===== src/rtl/obi_port_arbiter.sv =====
// Shares one OBI memory port between the instruction-fetch and data ports.
// Round-robin arbitration with grant lock; an owner FIFO routes in-order responses back.
module obi_port_arbiter #(
    parameter int unsigned MAX_OUTSTANDING = 2,
    parameter int unsigned ADDR_WIDTH      = 32,
    parameter int unsigned DATA_WIDTH      = 32
) (
    input  logic                      clk_i,
    input  logic                      rst_ni,
    input  logic                      instr_req_i,
    output logic                      instr_gnt_o,
    output logic                      instr_rvalid_o,
    input  logic [ADDR_WIDTH-1:0]     instr_addr_i,
    output logic [DATA_WIDTH-1:0]     instr_rdata_o,
    input  logic                      data_req_i,
    output logic                      data_gnt_o,
    output logic                      data_rvalid_o,
    input  logic [ADDR_WIDTH-1:0]     data_addr_i,
    input  logic [DATA_WIDTH/8-1:0]   data_be_i,
    input  logic                      data_we_i,
    input  logic [DATA_WIDTH-1:0]     data_wdata_i,
    output logic [DATA_WIDTH-1:0]     data_rdata_o,
    output logic                      mem_req_o,
    input  logic                      mem_gnt_i,
    input  logic                      mem_rvalid_i,
    output logic [ADDR_WIDTH-1:0]     mem_addr_o,
    output logic [DATA_WIDTH/8-1:0]   mem_be_o,
    output logic                      mem_we_o,
    output logic [DATA_WIDTH-1:0]     mem_wdata_o,
    input  logic [DATA_WIDTH-1:0]     mem_rdata_i,
    output logic                      proto_err_o
);

    localparam int unsigned BE_W  = DATA_WIDTH / 8;
    localparam int unsigned CNT_W = $clog2(MAX_OUTSTANDING + 1);
    localparam int unsigned PTR_W = (MAX_OUTSTANDING > 1) ? $clog2(MAX_OUTSTANDING) : 1;

    typedef enum logic {
        PORT_INSTR = 1'b0,
        PORT_DATA  = 1'b1
    } port_e;

    logic [MAX_OUTSTANDING-1:0] owner_q, owner_d;
    logic [PTR_W-1:0]           wptr_q, wptr_d, rptr_q, rptr_d;
    logic [CNT_W-1:0]           count_q, count_d;
    logic                       lock_q, lock_d;
    port_e                      lock_owner_q, lock_owner_d;
    port_e                      rr_last_q, rr_last_d;
    logic                       proto_err_q, proto_err_d;
    port_e                      sel_s, head_s;
    logic                       lock_live_s, not_full_s, push_s, pop_s;

    function automatic logic [PTR_W-1:0] ptr_inc(input logic [PTR_W-1:0] p);
        if (p == PTR_W'(MAX_OUTSTANDING - 1)) begin
            return {PTR_W{1'b0}};
        end else begin
            return p + PTR_W'(1);
        end
    endfunction

    // A lock only survives while its owner keeps requesting.
    assign lock_live_s = lock_q & ((lock_owner_q == PORT_INSTR) ? instr_req_i : data_req_i);
    assign not_full_s  = (count_q < CNT_W'(MAX_OUTSTANDING));
    assign mem_req_o   = rst_ni & (instr_req_i | data_req_i) & not_full_s;
    assign push_s      = mem_req_o & mem_gnt_i;
    assign pop_s       = rst_ni & mem_rvalid_i & (count_q != CNT_W'(0));
    assign head_s      = port_e'(owner_q[rptr_q]);

    assign instr_gnt_o    = push_s & (sel_s == PORT_INSTR);
    assign data_gnt_o     = push_s & (sel_s == PORT_DATA);
    assign instr_rvalid_o = pop_s & (head_s == PORT_INSTR);
    assign data_rvalid_o  = pop_s & (head_s == PORT_DATA);
    assign instr_rdata_o  = mem_rdata_i;
    assign data_rdata_o   = mem_rdata_i;
    assign proto_err_o    = proto_err_q;

    // Port selection: lock, then single requester, then round-robin.
    always_comb begin
        sel_s = PORT_INSTR;
        if (lock_live_s) begin
            sel_s = lock_owner_q;
        end else if (instr_req_i && !data_req_i) begin
            sel_s = PORT_INSTR;
        end else if (data_req_i && !instr_req_i) begin
            sel_s = PORT_DATA;
        end else if (rr_last_q == PORT_INSTR) begin
            sel_s = PORT_DATA;
        end else begin
            sel_s = PORT_INSTR;
        end
    end

    // Request payload mux; fetches are full-word reads.
    always_comb begin
        mem_addr_o  = instr_addr_i;
        mem_be_o    = {BE_W{1'b1}};
        mem_we_o    = 1'b0;
        mem_wdata_o = {DATA_WIDTH{1'b0}};
        case (sel_s)
            PORT_DATA: begin
                mem_addr_o  = data_addr_i;
                mem_be_o    = data_be_i;
                mem_we_o    = data_we_i;
                mem_wdata_o = data_wdata_i;
            end
            default: begin
                mem_addr_o  = instr_addr_i;
                mem_be_o    = {BE_W{1'b1}};
                mem_we_o    = 1'b0;
                mem_wdata_o = {DATA_WIDTH{1'b0}};
            end
        endcase
    end

    // Next-state for owner FIFO, lock, round-robin pointer and error flag.
    always_comb begin
        owner_d      = owner_q;
        wptr_d       = wptr_q;
        rptr_d       = rptr_q;
        count_d      = count_q;
        rr_last_d    = rr_last_q;
        lock_d       = mem_req_o & ~mem_gnt_i;
        lock_owner_d = sel_s;
        proto_err_d  = proto_err_q | (mem_rvalid_i & (count_q == CNT_W'(0)));
        if (push_s) begin
            owner_d[wptr_q] = sel_s;
            wptr_d          = ptr_inc(wptr_q);
            rr_last_d       = sel_s;
        end else begin
            wptr_d    = wptr_q;
            rr_last_d = rr_last_q;
        end
        if (pop_s) begin
            rptr_d = ptr_inc(rptr_q);
        end else begin
            rptr_d = rptr_q;
        end
        case ({push_s, pop_s})
            2'b10:   count_d = count_q + CNT_W'(1);
            2'b01:   count_d = count_q - CNT_W'(1);
            default: count_d = count_q;
        endcase
    end

    // State registers with synchronous active-low reset.
    always_ff @(posedge clk_i) begin
        if (!rst_ni) begin
            owner_q      <= {MAX_OUTSTANDING{1'b0}};
            wptr_q       <= {PTR_W{1'b0}};
            rptr_q       <= {PTR_W{1'b0}};
            count_q      <= {CNT_W{1'b0}};
            lock_q       <= 1'b0;
            lock_owner_q <= PORT_INSTR;
            rr_last_q    <= PORT_INSTR;
            proto_err_q  <= 1'b0;
        end else begin
            owner_q      <= owner_d;
            wptr_q       <= wptr_d;
            rptr_q       <= rptr_d;
            count_q      <= count_d;
            lock_q       <= lock_d;
            lock_owner_q <= lock_owner_d;
            rr_last_q    <= rr_last_d;
            proto_err_q  <= proto_err_d;
        end
    end

endmodule


===== config.mk =====
export PLATFORM = ihp-sg13g2
export DESIGN_NAME = obi_port_arbiter
export DESIGN_NICKNAME = d
export VERILOG_FILES = /design/src/rtl/obi_port_arbiter.sv
export SDC_FILE = /design/constraint.sdc
export NUM_CORES = 1
export LEC_CHECK = 0
export ABC_AREA = 1
export BUFFER_PORTS_ARGS = -buffer_cell sg13g2_buf_2
export CAP_MARGIN = 0
export CORE_AREA = 18 18 151 88
export CTS_CLUSTER_SIZE = 7
export DETAILED_ROUTE_END_ITERATION = 8
export DIE_AREA = 0 0 169 106
export GPL_ROUTABILITY_DRIVEN = 0
export HOLD_SLACK_MARGIN = 0.05
export PLACE_DENSITY = 0.79
export SYNTH_ARGS = -nofsm -noshare
export SYNTH_HDL_FRONTEND = slang
export SYNTH_SLANG_ARGS = --single-unit

===== constraint.sdc =====
create_clock -name clk_i -period 0.88 [get_ports clk_i]
set_input_delay 0 -clock clk_i [delete_from_list [all_inputs] [get_ports clk_i]]
set_output_delay 0 -clock clk_i [all_outputs]
set_load 0.05 [all_outputs]

# ---- After elaboration in Yosys (flattened, before gate mapping)
# Index checks and enable logic that the tools add are counted.
# Widths: inputs -> output; s select.
dict set report totals {
  input_bits 139
  ff_bits 10
}
dict set report classes {
  reduce_logical 8
  n_lt_le_gt_ge 4
  mux 17
  n_eq_ne 2
  n_bitwise 17
  add_sub_neg 4
}
# cell count
set op_table {}
lappend op_table {{$mux 32} 2}
lappend op_table {{$and 1x1->1} 12}
lappend op_table {{$mux 1} 11}
lappend op_table {{$lt 1x2->1 const B} 2}
lappend op_table {{$mux 4} 1}
lappend op_table {{$pmux 2 s2} 1}
lappend op_table {{$reduce_bool 2->1} 2}
lappend op_table {{$logic_and 1x1->1} 3}
lappend op_table {{$not 1->1} 3}
lappend op_table {{$add 1x1->1 const B} 2}
lappend op_table {{$add 2x1->2 const B} 1}
lappend op_table {{$bwmux 2} 1}
lappend op_table {{$eq 2x1->1 const B} 1}
lappend op_table {{$eq 2x2->1 const B} 1}
lappend op_table {{$logic_not 1->1} 2}
lappend op_table {{$logic_not 2->1} 1}
lappend op_table {{$lt 2x2->1 const B} 1}
lappend op_table {{$or 1x1->1} 2}
lappend op_table {{$sub 2x1->2 const B} 1}
lappend op_table {{$demux 1 s1} 1}
lappend op_table {{$ge 1x1->1 const B} 1}

# ---- Longest topological paths before layout
# Gate-level depths: netlist of run 1.
dict set report logic_depth {
  ltp_word 7
  ltp_mapped 8
}

# ---- Worst setup path before layout of run 1
# Ideal clock, no wire load.
dict set report synth_timing {
  kind {flip-flop to flip-flop}
  from {register count_q[1]}
  to {register rr_last_q}
  path_stages_with_launch 7
  synth_period_minus_slack_ns 1.034
  required_time_ns 0.754
  setup_slack_ns -0.154
  arrival_time_ns 0.907
  setup_time_ns 0.126
  path_cell_list {dfrbpq_1 > inv_2 > nand2_2 > nor2_2 > nand2_2 > nor2_2 > nor2_2}
}
dict set report synth_via {
  elab_chain_cells 3
}
# item line
set synth_lines {}
lappend synth_lines {{start, declared} 45} ;# logic [CNT_W-1:0] count_q, count_d;
lappend synth_lines {{start signal, assigned} 151} ;# count_q <= {CNT_W{1'b0}};
lappend synth_lines {{start signal, assigned} 160} ;# count_q <= count_d;
lappend synth_lines {{$lt 2x2->1} 63} ;# assign not_full_s = (count_q < CNT_W'(MAX_OUTSTANDING));
lappend synth_lines {{$and 1x1->1} 64} ;# assign mem_req_o = rst_ni & (instr_req_i | data_req_i) & not_full_s;
lappend synth_lines {{named net mem_req_o} 23} ;# output logic mem_req_o,
lappend synth_lines {{$and 1x1->1} 65} ;# assign push_s = mem_req_o & mem_gnt_i;
lappend synth_lines {{end signal, assigned} 163} ;# rr_last_q <= rr_last_d;
lappend synth_lines {{end, declared} 48} ;# port_e rr_last_q, rr_last_d;
# The timed path passes the listed nets, and every way through them passes these cells.
# A chain may end at the register's enable or synchronous reset.

# ---- Worst setup path in the final report of run 1
dict set report layout_timing {
  from {register lock_q}
  to {output mem_addr_o[23]}
}
dict set report layout_via {
  elab_chain_cells 3
}
# item line
set layout_lines {}
lappend layout_lines {{start, declared} 46} ;# logic lock_q, lock_d;
lappend layout_lines {{start signal, assigned} 161} ;# lock_q <= lock_d;
lappend layout_lines {{$and 1x1->1} 62} ;# assign lock_live_s = lock_q & ((lock_owner_q == PORT_INSTR) ? instr_req_i : data_req_i);
lappend layout_lines {{$mux 1} 80} ;# if (lock_live_s) begin
lappend layout_lines {{$mux 32} 99} ;# case (sel_s)
lappend layout_lines {{end, declared} 26} ;# output logic [ADDR_WIDTH-1:0] mem_addr_o,
# No other way between the ends.

==> impl_results.md, run 1 <==
- Status: finished, violations left
- Violated checks: setup timing
- Lkg Pwr: 264 nW
- Most frequent cell after synthesis: buf_1
- First-pass GRT wire length: 20,300 µm
- Largest net degree at the start of global routing: 9
- # DRC: 0
- Starting density of the core: 0.317
- Final Hold Fails: 0
- Syn. warnings: 1
- Clk_skew: 0.00103 ns
- DRT Pass-1 Iters: 4
- Yosys top cell by area: dfrbpq_1
- Critical path capture point type: output pin
- Clk buf depth: 2
- Die area: roughly 18,000 µm²
- Multi-input logic area: ~1600 µm²
- Worst-path fanout max: 7
- Critical path, cell by cell: o21ai_1, nand2b_1, nand2_2, buf_8, buf_16, nand2_2, o21ai_1, buf_4
- Die width: ~170 µm
- CTS tree: built
- Cells after DPL: 411
- Min Tclk post-route: about 1.1 ns
- Post-synthesis sequential area ratio: 0.171
- Syn_area_per_cell: slightly above 10 µm²
- Hold Path Class: in -> reg
- Ratio of cells with drive above 1 in the final layout: 0.634
- Antenna cell count: 0
- # Taps: 0
- WP data arrival: roughly 1.1 ns
- Worst Path Required: roughly 0.88 ns
- Worst-path clk slew: ~0.04 ns
- Top post-synthesis cells by count: 64 x buf_1, 41 x nand2_1, 37 x o21ai_1
- Area contributors post-synth: dfrbpq_1 17%, buf_1 16%, o21ai_1 12%
- DPL Wire Length: ~9500 µm
- CP max-delay cell: dfrbpq_1
- All-Layer GR Usage: 0.105
- Synth cell types: 24
- Routed Wire Length: between 15,000 and 20,000 µm
- Setup violators final: 76
- Drt wl/cell: approximately 32 µm
- CTS Buf Count: 3
- Dominant synthesized flop cell: dfrbpq_1
- Crit-path max cell delay: roughly 0.18 ns
- Htree depth: 1
- Non-filler cells in the finished layout: between 400 and 500
- Number of max-cap violations: 0
- ANT nets after route: 0
- Slew @ Worst Pin: roughly 0.48 ns
- First-iteration detailed-routing DRC count: approximately 140
- Post-synthesis sequential element count: 10
- Synth Cell Area: 2860 µm²
- Root Driver: buf_4
- Final max-slew violation count: 0
- Reg area: 494 µm²
- Num rows: 18
- Headroom to the max-slew limit: 0.807
- Worst Hold Depth: 3
- Grt ovf: 0
- Final WS setup: -0.199 ns
- Clock latency on the worst-skew pair: ~0.17 ns
- Via density: between 4 and 5
- Post-layout nets: approximately 610
- Core Util, Final: 0.703
- Initial antenna violation count: 0
- Setup CP Type: reg -> out
- Clock tree sinks: 10
- Area share of the largest cell type after synthesis: 0.171
- R2R depth: 9
- Critical Path Start Type: flop
- Unrepaired setup endpoints after global routing: true
- Vert. Die Dim: 106 µm
- Synth Instances: 275
- Final period util: 1.23
- Number of global-route vias before repair: 2,446
- Via Count: 2,292
- # IOs: 278
- Max IR drop VDD: about 7.4 mV
- Max-fanout violation count: 0
- Core outline area: 9010 µm²
- Synth-to-Final Area Change: 122%
- Fmax: 927 MHz
- # port buffers: roughly 180
- Pwr dens: ~660 nW/µm²
- Fillers: slightly below 400
## sequential cells by signal (all words and copies together) (netlist names)
name          cells
count_q           2
owner_q           2
proto_err_o       1
lock_owner_q      1
rptr_q            1
lock_q            1
rr_last_q         1
wptr_q            1
## cells by family (layout without fill, tap and decap cells)
| logic type | after synthesis | in the layout | synth area share |
|---|---|---|---|
| buffers and inverters | 115 | 298 | 0.365 |
| and+or+nand+nor | 105 | 105 | 0.316 |
| AOI/OAI and AO/OA | 42 | 42 | 0.135 |
| DFF | 10 | 10 | 0.171 |
| xor gates and xnor gates | 2 | 2 | 0.0102 |
| other | 1 | 10 | 0.00254 |
## cells in the final DEF, fill, tap and decap left out, drive strengths merged
master,n
buf,224
nand2,46
inv,40
o21ai,37
nor2b,34
dlygate4sd3,33
nor2,11
tiehi,10
dfrbpq,10
nand2b,8
a21oi,4
nand3,3
nor3,3
a21o,1
xnor2,1
xor2,1
dlygate4sd2,1
## layer usage
metal,vias to the layer above,wire length (µm),track usage
Metal2,1070,7920,0.253
Metal1,1146,-,-
Metal4,0,441,0.00642
Metal3,76,6650,0.172
Metal5,-,0,0
## per-stage QoR
stage	TNS [ns]	setup slack (ns)	cell area, µm²	hold WS (ns)	power, mW
after floorplan	-2.48	-0.142	3020	0.0587	2.44
after global placement	-0.0458	-0.0150	4110	0.000269	2.60
after detailed placement	-0.732	-0.0871	4110	0.000269	2.63
after CTS	-10.52	-0.193	5970	0.0522	3.90
after global routing	-19.51	-0.304	6340	0.0694	4.35
final	-11.89	-0.199	6340	0.0687	4.18
## cell type report
type                       instances  share of cell area
clock buffer                       4             0.00802
inverter                          40              0.0404
multi-input combinational        149               0.247
sequential                        10              0.0779
timing repair buffer             254               0.615
tie                               10              0.0115
## worst paths after layout
path	start	end	slack (ns)
max	lock_q$_SDFF_PN0_	mem_addr_o[23]	-0.20
min	rst_ni	rr_last_q$_SDFFE_PN0P_	0.07
max reg2reg	lock_q$_SDFF_PN0_	rr_last_q$_SDFFE_PN0P_	-0.15
min reg2reg	proto_err_o$_SDFF_PN0_	proto_err_o$_SDFF_PN0_	0.29
## where the power goes
group          switching [mW]  total [mW]  internal [mW]
sequential             0.0389       0.766          0.727
clock                   0.102       0.240          0.138
combinational            1.74        3.18           1.44
total                    1.88        4.18           2.30
## repair_timing
item                                    CTS  global route
setup buffers                            15             6
endpoints found under the setup margin   75            80
endpoints found under the hold margin    66             0
hold buffers                             34             0
resized for setup                       160            49
gates cloned                              0             0
pin swaps                                12            17
## critical path: cells and delay by family, from the launching register on
kind	cells	cell delay (ns)
flops	1	0.18
compound gates	2	0.16
buf+inv	3	0.36
simple gates	3	0.21
Power figures use the tool's default switching activity.
==> inputs of run 2 (changes only) <==
--- a/config.mk
+++ b/config.mk
@@ -15,6 +15,8 @@
 export GPL_ROUTABILITY_DRIVEN = 0
 export HOLD_SLACK_MARGIN = 0.05
 export PLACE_DENSITY = 0.79
+export RECOVER_POWER = 100
+export SKIP_LAST_GASP = 1
 export SYNTH_ARGS = -nofsm -noshare
 export SYNTH_HDL_FRONTEND = slang
 export SYNTH_SLANG_ARGS = --single-unit
==> impl_results.md, run 2 (synthesis results as in run 1) <==
- Grt ovf: 0 (unchanged)
- Violated checks: setup timing (unchanged)
- Initial antenna violation count: 0 (unchanged)
- Post-layout nets: 606 (was 607)
- Max-fanout violation count: 0 (unchanged)
- Die width: 169 µm (unchanged)
- Critical path, cell by cell: nand2_1, a21o_1, nand2_2, buf_8, o21ai_1, buf_4 (was o21ai_1, nand2b_1, nand2_2, buf_8, buf_16, nand2_2, o21ai_1, buf_4)
- Status: finished, violations left (unchanged)
- ANT nets after route: 0 (unchanged)
- R2R setup slack: -0.16 ns (was -0.15 ns)
- WP data arrival: 1.08 ns (about the same)
- # DRC: 0 (unchanged)
- Critical path capture point type: output pin (unchanged)
- Vert. Die Dim: 106 µm (unchanged)
- Worst-path clk slew: 0.04 ns (about the same)
- Number of max-cap violations: 0 (unchanged)
- Fillers: 389 (was 398)
- Setup slack at placement: -0.0871 ns (unchanged)
- Most frequent cells in the layout: 105 x buf_2, 51 x buf_8, 39 x buf_4, 37 x o21ai_1, 36 x inv_1 (was 109 x buf_2, 51 x buf_8, 39 x buf_4, 37 x o21ai_1, 36 x inv_1)
- Headroom to the max-slew limit: 0.807 (about the same)
- Starting density of the core: 0.317 (unchanged)
- Drt wl/cell: 32.2 µm (about the same)
- Number of global-route vias before repair: 2,428 (was 2,446)
- Min Tclk post-route: 1.08 ns (about the same)
- Top flop regs: count_q: 2 flops, owner_q: 2 flops (unchanged)
- Final max-slew violation count: 0 (unchanged)
- Final WS setup: -0.198 ns (was -0.199 ns)
- Lkg Pwr: 265 nW (was 264 nW)
- Synth-to-Final Area Change: 120% (was 122%)
- Die area: 17,900 µm² (unchanged)
- Via density: 5.03 (was 4.91)
- Critical Path Start Type: flop (unchanged)
- Worst Hold Depth: 3 (unchanged)
- Core Util, Final: 0.699 (was 0.703)
- Clock latency on the worst-skew pair: 0.17 ns (about the same)
- Clock tree sinks: 10 (unchanged)
- Via Count: 2,342 (was 2,292)
- Metal2 WL: 7870 µm (was 7920 µm)
- DRT Pass-1 Iters: 4 (unchanged)
- Setup CP Type: reg -> out (unchanged)
- All-Layer GR Usage: 0.104 (was 0.105)
- Max IR drop VDD: 6.72 mV (was 7.41 mV)
- # Taps: 0 (unchanged)
- Worst Path Required: 0.88 ns (about the same)
- R2R depth: 9 (unchanged)
- Final Hold Fails: 0 (unchanged)
- Most common cell after layout, fill and taps aside: buf_2 (unchanged)
- Hold Path Class: in -> reg (unchanged)
- Fmax: 928 MHz (was 927 MHz)
- Pwr dens: 664 nW/µm² (was 660 nW/µm²)
- Routed Wire Length: 15,000 µm (about the same)
- Slew @ Worst Pin: 0.483 ns (about the same)
- Ratio of cells with drive above 1 in the final layout: 0.618 (was 0.634)
- Metal3 Wirelength: 6590 µm (was 6650 µm)
- CTS Buf Count: 3 (unchanged)
- Sink of the worst hold path: wptr_q$_SDFFE_PN0P_ (was rr_last_q$_SDFFE_PN0P_)
- Core outline area: 9010 µm² (unchanged)
- # port buffers: 181 (unchanged)
- Unrepaired setup endpoints after global routing: true (unchanged)
- Non-filler cells in the finished layout: 466 (was 467)
- Antenna cell count: 0 (unchanged)
- Final period util: 1.22 (was 1.23)
- CTS tree: built (unchanged)
- Setup violators final: 77 (was 76)
- First-iteration detailed-routing DRC count: 114 (was 142)
- Cells after DPL: 411 (unchanged)
- DPL Wire Length: 9460 µm (unchanged)
- Largest net degree at the start of global routing: 9 (unchanged)
- Critical R2R Capture: rr_last_q$_SDFFE_PN0P_ (unchanged)
- Clk_skew: 0.000730 ns (was 0.00103 ns)
- Routed length on Metal4: 557 µm (was 441 µm)
- CP max-delay cell: buf_4 (was dfrbpq_1)
- Hold wc startpoint: rst_ni (unchanged)
- Worst-path fanout max: 7 (unchanged)
- R2R Path Start: lock_q$_SDFF_PN0_ (unchanged)
- Clk buf depth: 2 (unchanged)
- Crit-path max cell delay: 0.19 ns (was 0.18 ns)
- Htree depth: 1 (unchanged)
- Num rows: 18 (unchanged)
- # IOs: 278 (unchanged)
- First-pass GRT wire length: 20,100 µm (was 20,300 µm)
- Root Driver: buf_4 (unchanged)
-- run 2: worst max path at each step --
stage                            startpoint                     end  slack (ns)  cells past startpoint
finish                    lock_q$_SDFF_PN0_           mem_addr_o[5]       -0.20                      6
global route              lock_q$_SDFF_PN0_          mem_addr_o[21]       -0.30                      8
CTS                       lock_q$_SDFF_PN0_          mem_addr_o[21]       -0.19                      7
detailed placement        lock_q$_SDFF_PN0_           mem_addr_o[7]       -0.09                      8
global placement          lock_q$_SDFF_PN0_          mem_addr_o[11]       -0.02                      8
floorplan           count_q[1]$_SDFFE_PN0P_  rr_last_q$_SDFFE_PN0P_       -0.14                      6
-- run 2: metrics by stage --
step           instance area [µm²]  hold WS [ns]  power, mW  TNS [ns]
6_report                      6310        0.0582       4.19    -11.95
5_1_grt                       6310        0.0669       4.35    -19.59
4_1_cts                       5940        0.0522       3.88    -10.63
3_5_place_dp                  4110      0.000269       2.63    -0.732
3_3_place_gp                  4110      0.000269       2.60   -0.0458
2_1_floorplan                 3020        0.0587       2.44     -2.48
-- run 2: power by group --
| part | total (mW) | internal (mW) | switching [mW] |
|---|---|---|---|
| clock network | 0.242 | 0.138 | 0.104 |
| registers | 0.761 | 0.725 | 0.0354 |
| logic | 3.19 | 1.44 | 1.75 |
-- run 2: timing repair --
item                                    CTS  global route
gates resized for setup                 155            49
endpoints found under the setup margin   75            81
hold buffers                             34             0
pin swaps                                12            16
setup buffers                            15             6
gates cloned                              0             0
endpoints found under the hold margin    66             0
-- run 2: layout make-up --
type,instances,area (µm²),share of cell area
clock buffer,4,50.8,0.00806
inverter,40,256,0.0406
multi-input combinational,149,1550,0.246
sequential,10,492,0.0780
tie,10,72.6,0.0115
timing repair buffer,253,3880,0.616
-- run 2: layer usage --
metal   global-route usage  vias up  part of all wire
Metal1                   -     1145                 -
Metal2               0.252     1107              0.52
Metal3               0.171       88              0.44
Metal4             0.00615        2             0.037
Metal5                   0        -                 0
-- run 2: critical path, delay by kind of cell, from the launching register on --
family                 cells  cell delay (ns)
AOI/OAI and AO/OA          2             0.28
buffers and inverters      2             0.32
DFF                        1             0.18
and+or+nand+nor            2             0.13
==> inputs of run 3 (changes only) <==
--- a/config.mk
+++ b/config.mk
@@ -8,14 +8,15 @@
 export ABC_AREA = 1
 export BUFFER_PORTS_ARGS = -buffer_cell sg13g2_buf_2
 export CAP_MARGIN = 0
-export CORE_AREA = 18 18 151 88
+export CORE_AREA = 18 18 147 86
 export CTS_CLUSTER_SIZE = 7
 export DETAILED_ROUTE_END_ITERATION = 8
-export DIE_AREA = 0 0 169 106
+export DIE_AREA = 0 0 165 104
 export GPL_ROUTABILITY_DRIVEN = 0
 export HOLD_SLACK_MARGIN = 0.05
-export PLACE_DENSITY = 0.79
+export PLACE_DENSITY = 0.84
 export RECOVER_POWER = 100
+export SETUP_SLACK_MARGIN = 0.2
 export SKIP_LAST_GASP = 1
 export SYNTH_ARGS = -nofsm -noshare
 export SYNTH_HDL_FRONTEND = slang
==> constraint.sdc (replaced) <==
create_clock -name clk_i -period 1.4 [get_ports clk_i]
set_input_delay 0 -clock clk_i [delete_from_list [all_inputs] [get_ports clk_i]]
set_output_delay 0 -clock clk_i [all_outputs]
set_load 0.05 [all_outputs]
==> impl_results.md, run 3 (synthesis results as in run 1) <==
- Status: finished clean (was finished, violations left)
- # Taps: 0 (unchanged)
- Post-layout nets: 588 (was 606)
- CP max-delay cell: buf_1 (was buf_4)
- # IOs: 278 (unchanged)
- Via Count: 2,144 (was 2,342)
- DPL Wire Length: 9080 µm (was 9460 µm)
- WP data arrival: 1.21 ns (was 1.08 ns)
- CTS Buf Count: 3 (unchanged)
- # DRC: 0 (unchanged)
- Pwr dens: 430 nW/µm² (was 664 nW/µm²)
- Starting density of the core: 0.346 (was 0.317)
- Max IR drop VDD: 9.24 mV (was 6.72 mV)
- Final Hold Fails: 0 (unchanged)
- Ratio of cells with drive above 1 in the final layout: 0.300 (was 0.618)
- First-pass GRT wire length: 16,900 µm (was 20,100 µm)
- Root Driver: buf_4 (unchanged)
- Clock latency on the worst-skew pair: 0.17 ns (about the same)
- Setup violators final: 0 (was 77)
- Worst-path fanout max: 8 (was 7)
- Number of global-route vias before repair: 2,062 (was 2,428)
- Synth-to-Final Area Change: 53.9% (was 120%)
- # port buffers: 181 (unchanged)
- Grt ovf: 0 (unchanged)
- Via density: 4.80 (was 5.03)
- Die width: 165 µm (was 169 µm)
- Most common cell after layout, fill and taps aside: buf_2 (unchanged)
- DRT Pass-1 Iters: 4 (unchanged)
- Placed inst area: 3920 µm² (was 4110 µm²)
- Clock tree sinks: 10 (unchanged)
- Hold Path Class: in -> reg (unchanged)
- Drt wl/cell: 28.1 µm (was 32.2 µm)
- Critical path capture point type: output pin (unchanged)
- Antenna cell count: 0 (unchanged)
- Largest net degree at the start of global routing: 9 (unchanged)
- All-Layer GR Usage: 0.0907 (was 0.104)
- Critical Path Start Type: flop (unchanged)
- Critical path, cell by cell: o21ai_1, nand2b_1, nand2_2, buf_2, buf_1, nand2_1, o21ai_1, buf_1 (was nand2_1, a21o_1, nand2_2, buf_8, o21ai_1, buf_4)
- Routed Wire Length: 12,500 µm (was 15,000 µm)
- Initial antenna violation count: 0 (unchanged)
- Final max-slew violation count: 0 (unchanged)
- Crit-path max cell delay: 0.22 ns (was 0.19 ns)
- Slew @ Worst Pin: 0.484 ns (was 0.483 ns)
- Lkg Pwr: 268 nW (was 265 nW)
- Min Tclk post-route: around 1.2 ns
- Clk buf depth: 2 (unchanged)
- Vert. Die Dim: 104 µm (was 106 µm)
- First-iteration detailed-routing DRC count: 135 (was 114)
- Setup TNS: 0 ns (was -11.95 ns)
- Num rows: 17 (was 18)
- Final instance area: 4400 µm² (was 6310 µm²)
- Non-filler cells in the finished layout: 447 (was 466)
- Setup CP Type: reg -> out (unchanged)
- Worst Path Required: 1.40 ns (was 0.88 ns)
- Worst-path clk slew: 0.04 ns (about the same)
- Die area: 17,200 µm² (was 17,900 µm²)
- Largest delay share family, worst path: buffers and inverters (unchanged)
- Top flop regs: count_q: 2 flops, owner_q: 2 flops (unchanged)
- Worst path bufs/invs: 3 (was 2)
- Core outline area: 8270 µm² (was 9010 µm²)
- Final period util: 0.861
- Number of max-cap violations: 0 (unchanged)
- Fmax: around 830 MHz
- Htree depth: 1 (unchanged)
- ANT nets after route: 0 (unchanged)
- Most frequent cells in the layout: 115 x buf_2, 83 x buf_1, 43 x nand2_1, 37 x o21ai_1, 36 x inv_1 (was 105 x buf_2, 51 x buf_8, 39 x buf_4, 37 x o21ai_1, 36 x inv_1)
- Unrepaired setup endpoints after global routing: true (unchanged)
- Cells after DPL: 407 (was 411)
- Clk_skew: 0.000280 ns (was 0.000730 ns)
- Headroom to the max-slew limit: 0.807 (about the same)
- Max-fanout violation count: 0 (unchanged)
- CTS tree: built (unchanged)
-- run 3: changes by cell type in the layout (fill, tap and decap cells not counted), sizes merged --
cell and change:
buf -19, dlygate4sd3 +1, dlygate4sd2 -1
-- run 3: cell type report --
cell class / instances / area [µm²]
inverters: 40 / 256
clock buffers: 3 / 43.5
repair buffers: 235 / 2240
multi-input cells: 149 / 1300
flip-flops and latches: 10 / 490
tie cells: 10 / 72.6
fillers: 544 / 3860
-- run 3: repair_timing --
| action | 4_1_cts | 5_1_grt |
|---|---|---|
| gates resized for setup | 0 | 13 |
| setup buffers | 3 | 0 |
| hold endpoints to repair | 66 | 0 |
| hold buffers | 34 | 0 |
| pin swaps | 1 | 0 |
| setup endpoints to repair | 25 | 19 |
-- run 3: worst reg2reg max path, delay by kind of cell (launching register included) --
family / cells / stage delay [ns]
and+or+nand+nor: 5 / 0.70
DFF: 1 / 0.21
AOI/OAI and AO/OA: 1 / 0.07
buffers and inverters: 1 / 0.03
-- run 3: power breakdown --
part	internal [mW]	switching [mW]
logic	0.361	0.917
registers	0.454	0.0233
clock network	0.0785	0.0586
-- run 3: worst paths after layout --
kind,startpoint,endpoint,slack (ns),depth (start not counted)
worst min register to register,owner_q[0]$_SDFFE_PN0P_,owner_q[0]$_SDFFE_PN0P_,0.30,2
worst max register to register,count_q[1]$_SDFFE_PN0P_,count_q[1]$_SDFFE_PN0P_,0.26,7
worst min-delay path,rst_ni,rr_last_q$_SDFFE_PN0P_,0.05,3
worst max-delay path,lock_q$_SDFF_PN0_,mem_addr_o[4],0.19,8
-- run 3: routing by layer --
metal	share of wire	wire (µm)	track usage
Metal2	0.58	7330	0.245
Metal3	0.39	4930	0.130
Metal4	0.023	285	0.000534
Metal5	0	0	0
-- run 3: through the flow --
stage,setup slack (ns),power (mW),util,hold WS (ns)
2_1_floorplan,0.366,1.50,-,0.0587
3_3_place_gp,0.345,1.57,0.474,0.000269
3_5_place_dp,0.338,1.58,0.474,0.000269
4_1_cts,0.267,1.96,0.550,0.0553
5_1_grt,0.101,1.99,0.532,0.0570
6_report,0.195,1.89,0.532,0.0527
